`src/rtl/fft_common_pkg.sv`:
```
// Types and constants shared by the FFT datapath control blocks.
package fft_common_pkg;

    typedef enum logic [1:0] {
        IDLE    = 2'd0,
        MEASURE = 2'd1,
        LOCKED  = 2'd2
    } rate_mon_state_t;

    localparam int unsigned RATE_MON_SYNC_DEFAULT = 2;

endpackage

```
`src/rtl/sync_edge_detect.sv`:
```
// Multi-flop synchroniser for an asynchronous level, plus rising-edge detection on the
// synchronised value.
module sync_edge_detect #(
    parameter int unsigned SYNC_STAGES = 2
) (
    input  logic i_clk,
    input  logic i_rst,
    input  logic i_async,
    output logic o_rise
);

    logic [SYNC_STAGES-1:0] sync_q;
    logic                   prev_q;

    always_ff @(posedge i_clk or posedge i_rst) begin
        if (i_rst) begin
            sync_q <= '0;
            prev_q <= 1'b0;
        end else begin
            sync_q <= {sync_q[SYNC_STAGES-2:0], i_async};
            prev_q <= sync_q[SYNC_STAGES-1];
        end
    end

    // History resets low, so a level already high at reset release reads as one edge.
    assign o_rise = sync_q[SYNC_STAGES-1] & ~prev_q;

endmodule

```
`src/rtl/clock_rate_monitor.sv`:
```
// Measures the period of a slow clock-like signal in i_clk cycles, strobes once per rising
// edge, and reports lock once LOCK_COUNT consecutive periods agree.
module clock_rate_monitor
    import fft_common_pkg::*;
#(
    parameter int unsigned CNT_W       = 8,
    parameter int unsigned LOCK_COUNT  = 4,
    parameter int unsigned SYNC_STAGES = RATE_MON_SYNC_DEFAULT
) (
    input  logic             i_clk,
    input  logic             i_rst,
    input  logic             i_sig,
    output logic             o_edge_stb,
    output logic [CNT_W-1:0] o_period,
    output logic             o_period_valid,
    output logic             o_locked,
    output logic             o_timeout
);

    localparam int unsigned        MATCH_W  = $clog2(LOCK_COUNT + 1);
    localparam logic [CNT_W-1:0]   CNT_MAX  = {CNT_W{1'b1}};
    localparam logic [CNT_W-1:0]   CNT_ONE  = CNT_W'(1);
    localparam logic [MATCH_W-1:0] MATCH_1  = MATCH_W'(1);
    localparam logic [MATCH_W-1:0] LOCK_CNT = MATCH_W'(LOCK_COUNT);

    logic rise;

    sync_edge_detect #(
        .SYNC_STAGES (SYNC_STAGES)
    ) u_sync_edge (
        .i_clk   (i_clk),
        .i_rst   (i_rst),
        .i_async (i_sig),
        .o_rise  (rise)
    );

    rate_mon_state_t    state_q, state_d;
    logic [CNT_W-1:0]   elapsed_q, elapsed_d;
    logic [MATCH_W-1:0] match_q, match_d;
    logic [CNT_W-1:0]   period_q, period_d;
    logic               edge_stb_q, edge_stb_d;
    logic               period_valid_q, period_valid_d;
    logic               locked_q, locked_d;
    logic               timeout_q, timeout_d;
    logic               same_period;
    logic               timeout_cond;

    // elapsed_q reads 1 during the strobe cycle, so at the next edge it equals the period.
    assign same_period  = (elapsed_q == period_q);
    assign timeout_cond = (elapsed_q == CNT_MAX) && !rise;

    always_comb begin
        state_d        = state_q;
        match_d        = match_q;
        period_d       = period_q;
        locked_d       = locked_q;
        period_valid_d = 1'b0;
        timeout_d      = 1'b0;
        edge_stb_d     = rise;
        if (rise) begin
            elapsed_d = CNT_ONE;
        end else if (elapsed_q == CNT_MAX) begin
            elapsed_d = elapsed_q;
        end else begin
            elapsed_d = elapsed_q + CNT_ONE;
        end

        unique case (state_q)
            IDLE: begin
                if (rise) begin
                    state_d = MEASURE;
                end
            end
            MEASURE: begin
                if (rise) begin
                    period_d       = elapsed_q;
                    period_valid_d = 1'b1;
                    match_d        = same_period ? match_q + MATCH_1 : MATCH_1;
                    if (match_d == LOCK_CNT) begin
                        state_d  = LOCKED;
                        locked_d = 1'b1;
                    end
                end else if (timeout_cond) begin
                    timeout_d = 1'b1;
                    period_d  = '0;
                    locked_d  = 1'b0;
                    match_d   = '0;
                    state_d   = IDLE;
                end
            end
            LOCKED: begin
                if (rise) begin
                    period_d       = elapsed_q;
                    period_valid_d = 1'b1;
                    if (!same_period) begin
                        match_d  = MATCH_1;
                        locked_d = 1'b0;
                        state_d  = MEASURE;
                    end
                end else if (timeout_cond) begin
                    timeout_d = 1'b1;
                    period_d  = '0;
                    locked_d  = 1'b0;
                    match_d   = '0;
                    state_d   = IDLE;
                end
            end
            default: begin
                state_d = IDLE;
            end
        endcase
    end

    always_ff @(posedge i_clk or posedge i_rst) begin
        if (i_rst) begin
            state_q        <= IDLE;
            elapsed_q      <= '0;
            match_q        <= '0;
            period_q       <= '0;
            edge_stb_q     <= 1'b0;
            period_valid_q <= 1'b0;
            locked_q       <= 1'b0;
            timeout_q      <= 1'b0;
        end else begin
            state_q        <= state_d;
            elapsed_q      <= elapsed_d;
            match_q        <= match_d;
            period_q       <= period_d;
            edge_stb_q     <= edge_stb_d;
            period_valid_q <= period_valid_d;
            locked_q       <= locked_d;
            timeout_q      <= timeout_d;
        end
    end

    assign o_edge_stb     = edge_stb_q;
    assign o_period       = period_q;
    assign o_period_valid = period_valid_q;
    assign o_locked       = locked_q;
    assign o_timeout      = timeout_q;

endmodule

```
`config.mk`:
```
export PLATFORM = asap7
export DESIGN_NAME = clock_rate_monitor
export DESIGN_NICKNAME = d
export VERILOG_FILES = /design/src/rtl/fft_common_pkg.sv /design/src/rtl/sync_edge_detect.sv /design/src/rtl/clock_rate_monitor.sv
export SDC_FILE = /design/constraint.sdc
export NUM_CORES = 1
export LEC_CHECK = 0
export BUFFER_PORTS_ARGS = -buffer_cell BUFx2_ASAP7_75t_R
export CAP_MARGIN = 5
export CELL_PAD_IN_SITES_DETAIL_PLACEMENT = 0
export CELL_PAD_IN_SITES_GLOBAL_PLACEMENT = 2
export CORE_UTILIZATION = 41
export CORNER = TC
export CTS_BUF_LIST = BUFx16f_ASAP7_75t_R
export DETAILED_ROUTE_END_ITERATION = 10
export PLACE_DENSITY = 0.91
export SLEW_MARGIN = 20
export SYNTH_ARGS = -nofsm -noshare
export SYNTH_HDL_FRONTEND = slang
export SYNTH_SLANG_ARGS = --single-unit
```
`constraint.sdc`:
```
# times in ps, capacitances in fF
create_clock -name i_clk -period 295 [get_ports i_clk]
set_input_delay 29.5 -clock i_clk [delete_from_list [all_inputs] [get_ports i_clk]]
set_output_delay 29.5 -clock i_clk [all_outputs]
set_load 5 [all_outputs]
```
==> flow_summary.toml, run 1 <==
[run_status]
status = "finished clean"

[floorplanning]
die-area_sq_um = 85.0
dieHeight_um = 9.22
core_sq_um = 50.4
die_w_um = 9.22
num_rows = 26
initial_utilization_pct = 42.4
io_pins = 15

[place]
dp_hpwl_um = 303
dp.cells = 237
place.gp.congestion = 0.523
io_buffers = 14

[sta]
rsz0062_at_grt = "no"
final-hold-violation-count = 0
setup_viol = 0
final.setup.tns_ps = 0
period_share_pct = 97.0
fin_crit_ps = 286
tightestPinTransition_ps = 126
skew_ps = 1.82
drv_slew = 0
fmax_ghz = 3.49
slew-limit-headroom_pct = 60.6

[finish]
stdcell_count = 241
regArea_sq_um = 10.6
layout_common_cells = "DFFASRHQNx1 (28), TIEHIx1 (28), INVx1 (24)"
multi_input_area_sq_um = 9.04
num-fill-cells = 271
final_layout_size_suffix_gt1_share_pct = 30.2
diodes = 0
area_growth_pct = 24.0
nNetsFinal = 194

[synth]
async_flop_share_pct = 100
synth.avg_cell_area_sq_um = 0.156
synth.area.top_cells = "DFFASRHQNx1 (50%), XOR2x2 (7.5%), OAI22x1 (5.5%)"
ys_warn_count = 1
synth_seq_cells = 28
seq_area_frac_synth_pct = 49.6
synth_top_area_share_pct = 49.6
synth_top_area_cell = "DFFASRHQNx1"
syn_inst = 137
synth.cell_area_sq_um = 21.4
synth_cell_type_count = 26
synth_flop_cell = "DFFASRHQNx1"

[worst_setup_path]
cpPeakStageDelay_ps = 76
critPathSlowestCell = "DFFASRHQNx1"
cp-start-kind = "flop"
endpoint_kind = "flop"
cp_max_fo = 4
criticalPathCategory = "reg2reg"
cp.required_ps = 314
cp.arrival_ps = 305
cp_cell_sequence = "XOR2x1 -> OR4x1 -> OR5x1 -> NAND2x1 -> AO32x1"

[routing]
drtIter0Drc = 23
viasPerCell = 5.86
drc_errors = 0
m2_length_um = 147
avgRoutedWirePerCell_um = 1.63
vias = 1413
wl_m4_um = 30
wl_m3_um = 209
drtAntennaViolNets = 0
wl_um = 394
firstDrtPassIters = 2

[grt]
grt-ovfl-total = 0
grt_pass1_vias = 1384
grt_pass1_wl_um = 654
grt_max_degree = 16
track_usage_pct = 6.00

[cts]
postCtsSetupRepairBufs = 0
clk_pin_slew_ps = 12
clk_path_buf_depth = 2
cts_max_level = 1
root_buffer = "BUFx16f"
insertion_delay_ps = 37
cts_hold_buf = 1
cts_tree = "built"
ctsResizeCount = 0
cts_made_buffers = 3
cts.sink_count = 28

[power_and_ir_drop]
vdd_ir_drop_max_mv = 4.17
p_leak_uw = 0.0182
power_density_nw_per_um2 = 17600

[worst_hold_path]
hold_class = "in2reg"

[flow_run]
cap_viol_max_count = 0
[flip-flops by register name, summed over array words and instances, names as in the netlist]
signal / cells
o_period: 8
o_period_valid: 1
o_edge_stb: 1
u_sync_edge.prev_q: 1
state_q: 2
u_sync_edge.sync_q: 2
elapsed_q: 8
o_timeout: 1
o_locked: 1
match_q: 3
[stage by stage]
step                      area (sq um)  hold WS [ps]  setup slack [ps]  utilization (%)  power, uW
after floorplan                   22.6          19.1              17.3                -        319
after detailed placement          25.5          35.0              9.29             50.5        359
after CTS                         26.5          10.6              10.4             52.6        468
after global routing              26.5          10.2              4.56             52.6        481
final                             26.5          11.6              8.71             52.6        466
after global placement            25.5          35.0              16.9             50.5        357
[kinds of logic (layout without fill, tap and decap cells)]
logic type	Yosys count	after routing	synth area share, %
xor gates and xnor gates	12	12	9.13
DFF	28	28	49.6
and+or+nand+nor	38	38	16.2
other	1	28	0.204
buffers and inverters	29	54	7.91
AOI/OAI and AO/OA	29	29	17.0
[metal layers]
metal	GRT usage, %	vias to the layer above	part of all wire, %
M3	13.1	57	53
M7	0	-	0
M2	12.7	812	37
M5	1.29	0	1.8
M4	1.90	11	7.6
M6	0	0	0
M1	-	533	-
[final timing paths]
path | start | endpoint | slack [ps] | cells after the start
setup / recovery | elapsed_q[1] | state_q[1] | 9 | 5
hold / removal | i_sig | u_sync_edge.sync_q[0] | 12 | 2
setup reg to reg | elapsed_q[1] | state_q[1] | 9 | 5
hold reg to reg | u_sync_edge.sync_q[0] | u_sync_edge.sync_q[1] | 48 | 1
max in group asynchronous | i_rst | o_period[7] | 191 | 3
min in group asynchronous | i_rst | match_q[2] | 22 | 2
[Yosys cell counts, types with 2 or more instances]
library cell and number:
AND3x1 3, BUFx6f 4, NAND2x1 7, OAI21x1 3, NOR2x1 3, OAI22x1 8, AND2x2 7, AO32x1 2
OR2x2 4, XOR2x2 10, XOR2x1 2, AO21x1 4, AO22x1 4, INVx1 24, OR4x1 5, DFFASRHQNx1 28
OR5x1 2, OR3x1 7, OA21x2 3
[critical path, delay by kind of cell (launching register included)]
family | cells | cell delay [ps]
AO/OA/AOI/OAI | 1 | 30
flip-flops | 1 | 76
AND/OR/NAND/NOR | 3 | 127
XOR/XNOR | 1 | 35
[power by group]
| part | total (uW) | internal [uW] | switching [uW] |
|---|---|---|---|
| Combinational | 199 | 97.0 | 102 |
| Sequential | 158 | 126 | 32.4 |
| Clock | 109 | 70.7 | 37.9 |
| Total | 466 | 293 | 173 |
[final cells by class]
type | instances | share of cell area, %
inverters | 25 | 4.18
well taps | 52 | 5.72
multi-input cells | 79 | 34.1
clock buffers | 3 | 3.63
tie cells | 28 | 4.62
repair buffers | 26 | 7.75
flip-flops and latches | 28 | 40.0
No activity file was read; power rests on OpenSTA's default activity.
==> run 2, diff against run 1 <==
--- a/config.mk
+++ b/config.mk
@@ -7,13 +7,15 @@
 export LEC_CHECK = 0
 export BUFFER_PORTS_ARGS = -buffer_cell BUFx2_ASAP7_75t_R
 export CAP_MARGIN = 5
-export CELL_PAD_IN_SITES_DETAIL_PLACEMENT = 0
-export CELL_PAD_IN_SITES_GLOBAL_PLACEMENT = 2
-export CORE_UTILIZATION = 41
+export CELL_PAD_IN_SITES_DETAIL_PLACEMENT = 1
+export CELL_PAD_IN_SITES_GLOBAL_PLACEMENT = 1
+export CORE_UTILIZATION = 42
 export CORNER = TC
 export CTS_BUF_LIST = BUFx16f_ASAP7_75t_R
+export CTS_CLUSTER_SIZE = 24
 export DETAILED_ROUTE_END_ITERATION = 10
-export PLACE_DENSITY = 0.91
+export PLACE_DENSITY = 0.83
+export REMOVE_ABC_BUFFERS = 1
 export SLEW_MARGIN = 20
 export SYNTH_ARGS = -nofsm -noshare
 export SYNTH_HDL_FRONTEND = slang
==> flow_summary.toml, run 2 (synthesis gave the netlist of run 1 again) <==
[finish]
nNetsFinal = 197
area_growth_pct = 25.2
stdcell_count = 244
final_layout_size_suffix_gt1_share_pct = 31.3
diodes = 0
layout_common_cells = "DFFASRHQNx1 (28), TIEHIx1 (28), INVx1 (24)"

[grt]
track_usage_pct = 6.52
grt_max_degree = 29
grt-ovfl-total = 0
grt_pass1_vias = 1412
grt_pass1_wl_um = 700

[cts]
ctsResizeCount = 0
root_buffer = "BUFx16f"
cts.sink_count = 28
clk_pin_slew_ps = 12
cts_max_level = 1
insertion_delay_ps = 38
clk_path_buf_depth = 2
cts_made_buffers = 3
cts_tree = "built"

[worst_setup_path]
cpPeakStageDelay_ps = 77
cp_top_family = "simple AND/OR/NAND/NOR gates"
endpoint_kind = "flop"
cp.required_ps = 315
cp_cell_sequence = "XOR2x2 -> OR4x1 -> OR5x1 -> NAND2x1 -> AO32x1"
cp_max_fo = 5
criticalPathCategory = "reg2reg"
cp.arrival_ps = 304
cp-start-kind = "flop"
crit_buf_inv = 0
critPathSlowestCell = "DFFASRHQNx1"

[floorplanning]
initial_utilization_pct = 43.1
io_pins = 15
core_sq_um = 49.7
die_w_um = 9.14
num_rows = 26
die-area_sq_um = 83.5
dieHeight_um = 9.14

[sta]
drv_slew = 0
final.setup.tns_ps = 0
skew_ps = 2.25
period_share_pct = 96.4
final-hold-violation-count = 0
fin_crit_ps = 284
setup_viol = 0
slew-limit-headroom_pct = 73.4
rsz0062_at_grt = "no"
tightestPinTransition_ps = 85.0
fmax_ghz = 3.52

[routing]
drtIter0Drc = 28
wl_um = 432
vias = 1455
avgRoutedWirePerCell_um = 1.77
wl_m3_um = 227
wl_m4_um = 27
highest_layer = "M5"
m2_length_um = 169
drc_errors = 0
viasPerCell = 5.96
drtAntennaViolNets = 0
firstDrtPassIters = 3

[power_and_ir_drop]
total_power_uw = 477
vdd_ir_drop_max_mv = 4.12
p_leak_uw = 0.0187
power_density_nw_per_um2 = 17800

[place]
place.gp.congestion = 0.506
io_buffers = 14
dp_hpwl_um = 311
dp.cells = 238

[worst_hold_path]
hold_class = "in2reg"

[flow_run]
cap_viol_max_count = 0

[run_status]
status = "finished clean"
[run 2: cell types whose count changed in the layout (fill, tap and decap cells not counted), sizes merged]
cell  previous run  this run
BUF             29        32
[run 2: cell type report]
class,instances,area (sq um)
fill,348,22.9
sequential,28,10.6
multi-input combinational,79,9.04
timing repair buffer,29,2.32
tap,52,1.52
tie,28,1.22
inverter,25,1.11
clock buffer,3,0.962
[run 2: worst reg2reg max path: cells and delay by family (launching register included)]
family          cells  stage delay, ps
flops               1              77
compound gates      1              29
simple gates        3             124
xor+xnor            1              36
[run 2: stage by stage]
step,instance area (sq um),hold slack [ps],utilization [%],worst slack [ps]
detailed placement,25.6,35.0,51.5,6.60
floorplan,22.0,19.1,-,10.2
finish,26.8,9.94,53.9,10.7
CTS,26.6,10.6,53.6,4.11
global placement,25.6,35.0,51.5,10.9
global route,26.8,9.80,53.9,4.66
[run 2: repair_timing]
item                                   4_1_cts  5_1_grt
setup endpoints to repair                    0        2
endpoints found under the hold margin        1        0
hold buffers                                 1        0
setup buffers                                0        2
[run 2: metal layers]
layer	vias up	track usage [%]
M6	0	0
M4	9	1.58
M2	839	14.7
M3	70	13.5
M7	-	0
M1	537	-
M5	0	1.70
[run 2: final timing paths]
path                                  startpoint                    end  slack, ps  cells past startpoint
max                                 elapsed_q[0]             state_q[1]         11                      5
min                                        i_sig  u_sync_edge.sync_q[0]         10                      2
max reg2reg                         elapsed_q[0]             state_q[1]         11                      5
min reg2reg                u_sync_edge.sync_q[0]  u_sync_edge.sync_q[1]         47                      1
max in group asynchronous                  i_rst           elapsed_q[7]        246                      3
min in group asynchronous                  i_rst           elapsed_q[1]         24                      3
[run 2: power by group]
group	internal [uW]	total [uW]	switching (uW)
logic	102	213	111
clock network	70.7	108	37.7
registers	126	156	30.2
total	298	477	179
==> run 3, diff against run 2 <==
--- a/config.mk
+++ b/config.mk
@@ -14,8 +14,10 @@
 export CTS_BUF_LIST = BUFx16f_ASAP7_75t_R
 export CTS_CLUSTER_SIZE = 24
 export DETAILED_ROUTE_END_ITERATION = 10
-export PLACE_DENSITY = 0.83
+export MAX_ROUTING_LAYER = M5
+export PLACE_DENSITY_LB_ADDON = 0.1
 export REMOVE_ABC_BUFFERS = 1
+export SETUP_SLACK_MARGIN = 40.0
 export SLEW_MARGIN = 20
 export SYNTH_ARGS = -nofsm -noshare
 export SYNTH_HDL_FRONTEND = slang
==> flow_summary.toml, run 3 (synthesis gave the netlist of run 1 again) <==
[grt]
track_usage_pct = 8.72
grt-ovfl-total = 0
grt_max_degree = 29
grt_pass1_wl_um = 720
grt_pass1_vias = 1479

[routing]
drc_errors = 0
viasPerCell = 5.81
avgRoutedWirePerCell_um = 1.68
wl_um = 433
drtIter0Drc = 26
firstDrtPassIters = 2
vias = 1493
drtAntennaViolNets = 0

[worst_setup_path]
cp.arrival_ps = 284
criticalPathCategory = "reg2reg"
worstRegToRegCells = 5
cp.required_ps = 314
crit_buf_inv = 0
critPathSlowestCell = "DFFASRHQNx1"
path_depth = 5
worstReg2RegStart = "elapsed_q[1]"
critPathLaunch = "elapsed_q[1]"
cp-start-kind = "flop"
cp_top_family = "simple AND/OR/NAND/NOR gates"
endpoint_kind = "flop"
cp_max_fo = 3
cpPeakStageDelay_ps = 70
cp_cell_sequence = "XOR2x1 -> OR4x1 -> OR5x1 -> NAND2x1 -> AO32x1"

[sta]
final.setup.tns_ps = 0
period_share_pct = 89.9
rsz0062_at_grt = "yes"
fin_crit_ps = 265
setup_viol = 0
tightestPinTransition_ps = 86.4
drv_slew = 0
skew_ps = 2.48
fmax_ghz = 3.77
final-hold-violation-count = 0
slew-limit-headroom_pct = 73.0

[cts]
insertion_delay_ps = 38
cts_max_level = 1
root_buffer = "BUFx16f"
cts_tree = "built"
clk_pin_slew_ps = 12
cts_made_buffers = 3
clk_path_buf_depth = 2
cts.sink_count = 28

[power_and_ir_drop]
p_clk_share_pct = 22.1
combPwrFrac_pct = 46.9
p_leak_uw = 0.0208
intPower_uw = 318
swShare_pct = 36.4
sequentialPowerShare_pct = 31.0
p_switching_uw = 182
vdd_ir_drop_max_mv = 3.90
power_density_nw_per_um2 = 17800

[worst_hold_path]
min_from = "i_sig"
hold_class = "in2reg"
hold-path-cell-count = 2

[floorplanning]
die_w_um = 9.14
core_sq_um = 49.7
initial_utilization_pct = 43.1
dieHeight_um = 9.14
die-area_sq_um = 83.5
io_pins = 15
num_rows = 26

[place]
dp_hpwl_um = 326
place.gp.congestion = 0.572
place_area_sq_um = 25.5
io_buffers = 14

[flow_run]
cap_viol_max_count = 0

[finish]
diodes = 0
layout_common_cells = "DFFASRHQNx1 (28), TIEHIx1 (28), BUFx3 (26)"
area_growth_pct = 31.2
fin_area_sq_um = 28.1
final_layout_size_suffix_gt1_share_pct = 36.1
nNetsFinal = 209

[run_status]
status = "finished clean"
run 3: cell types whose count changed in the layout (fill, tap and decap cells not counted), sizes merged:
cell / change
INV: +1
BUF: +12
run 3: worst register-to-register path: cells and delay by family (launching register included):
| family | cells | stage delay [ps] |
|---|---|---|
| xor+xnor | 1 | 31 |
| flops | 1 | 70 |
| simple gates | 3 | 118 |
| compound gates | 1 | 27 |
run 3: stage by stage:
stage	worst slack [ps]	utilization (%)	std cells	total power, uW	hold WS (ps)
after floorplan	10.2	-	160	312	19.1
after global placement	15.3	51.3	237	361	35.0
after detailed placement	11.4	51.3	237	364	35.1
after CTS	28.8	55.8	255	497	9.85
after global routing	24.0	56.5	257	517	9.24
final	29.9	56.5	257	501	10.2
run 3: area by class of cell:
type                            count  area, sq um
Fill cell                         359         21.6
Sequential cell                    28         10.6
Multi-Input combinational cell     79         9.21
Timing Repair Buffer               41         3.37
Tap cell                           52         1.52
Tie cell                           28         1.22
Inverter                           25         1.11
Clock buffer                        3        0.962
Clock inverter                      1       0.0583
run 3: metal layers:
layer  wire length (um)  up-vias  global-route usage (%)
M5                   11        0                    2.05
M3                  224       68                    13.8
M7                    0        -                       -
M1                    -      563                       -
M2                  171      849                    15.5
M6                    0        0                       -
M4                   25       13                    1.10
run 3: repair_timing:
item | in CTS | in global routing
pin swaps | 12 | 5
setup buffers | 13 | 2
setup endpoints to repair | 12 | 10
gates resized for setup | 1 | 2
hold endpoints to repair | 1 | 0
hold buffers | 1 | 0
run 3: worst paths after layout:
check / slack, ps / endpoint
worst min register to register: 48 / u_sync_edge.sync_q[1]
worst min-delay path: 10 / u_sync_edge.sync_q[0]
worst max-delay path: 30 / state_q[1]
max in group asynchronous: 245 / o_period[1]
worst max register to register: 30 / state_q[1]
min in group asynchronous: 25 / elapsed_q[6]
run 3: power by group through the flow:
stage               logic [uW]  registers (uW)  clock network (uW)
floorplan                  152             161                   0
global placement           200             161                   0
detailed placement         201             162                   0
CTS                        230             155                 112
global route               245             157                 115
finish                     235             155                 111
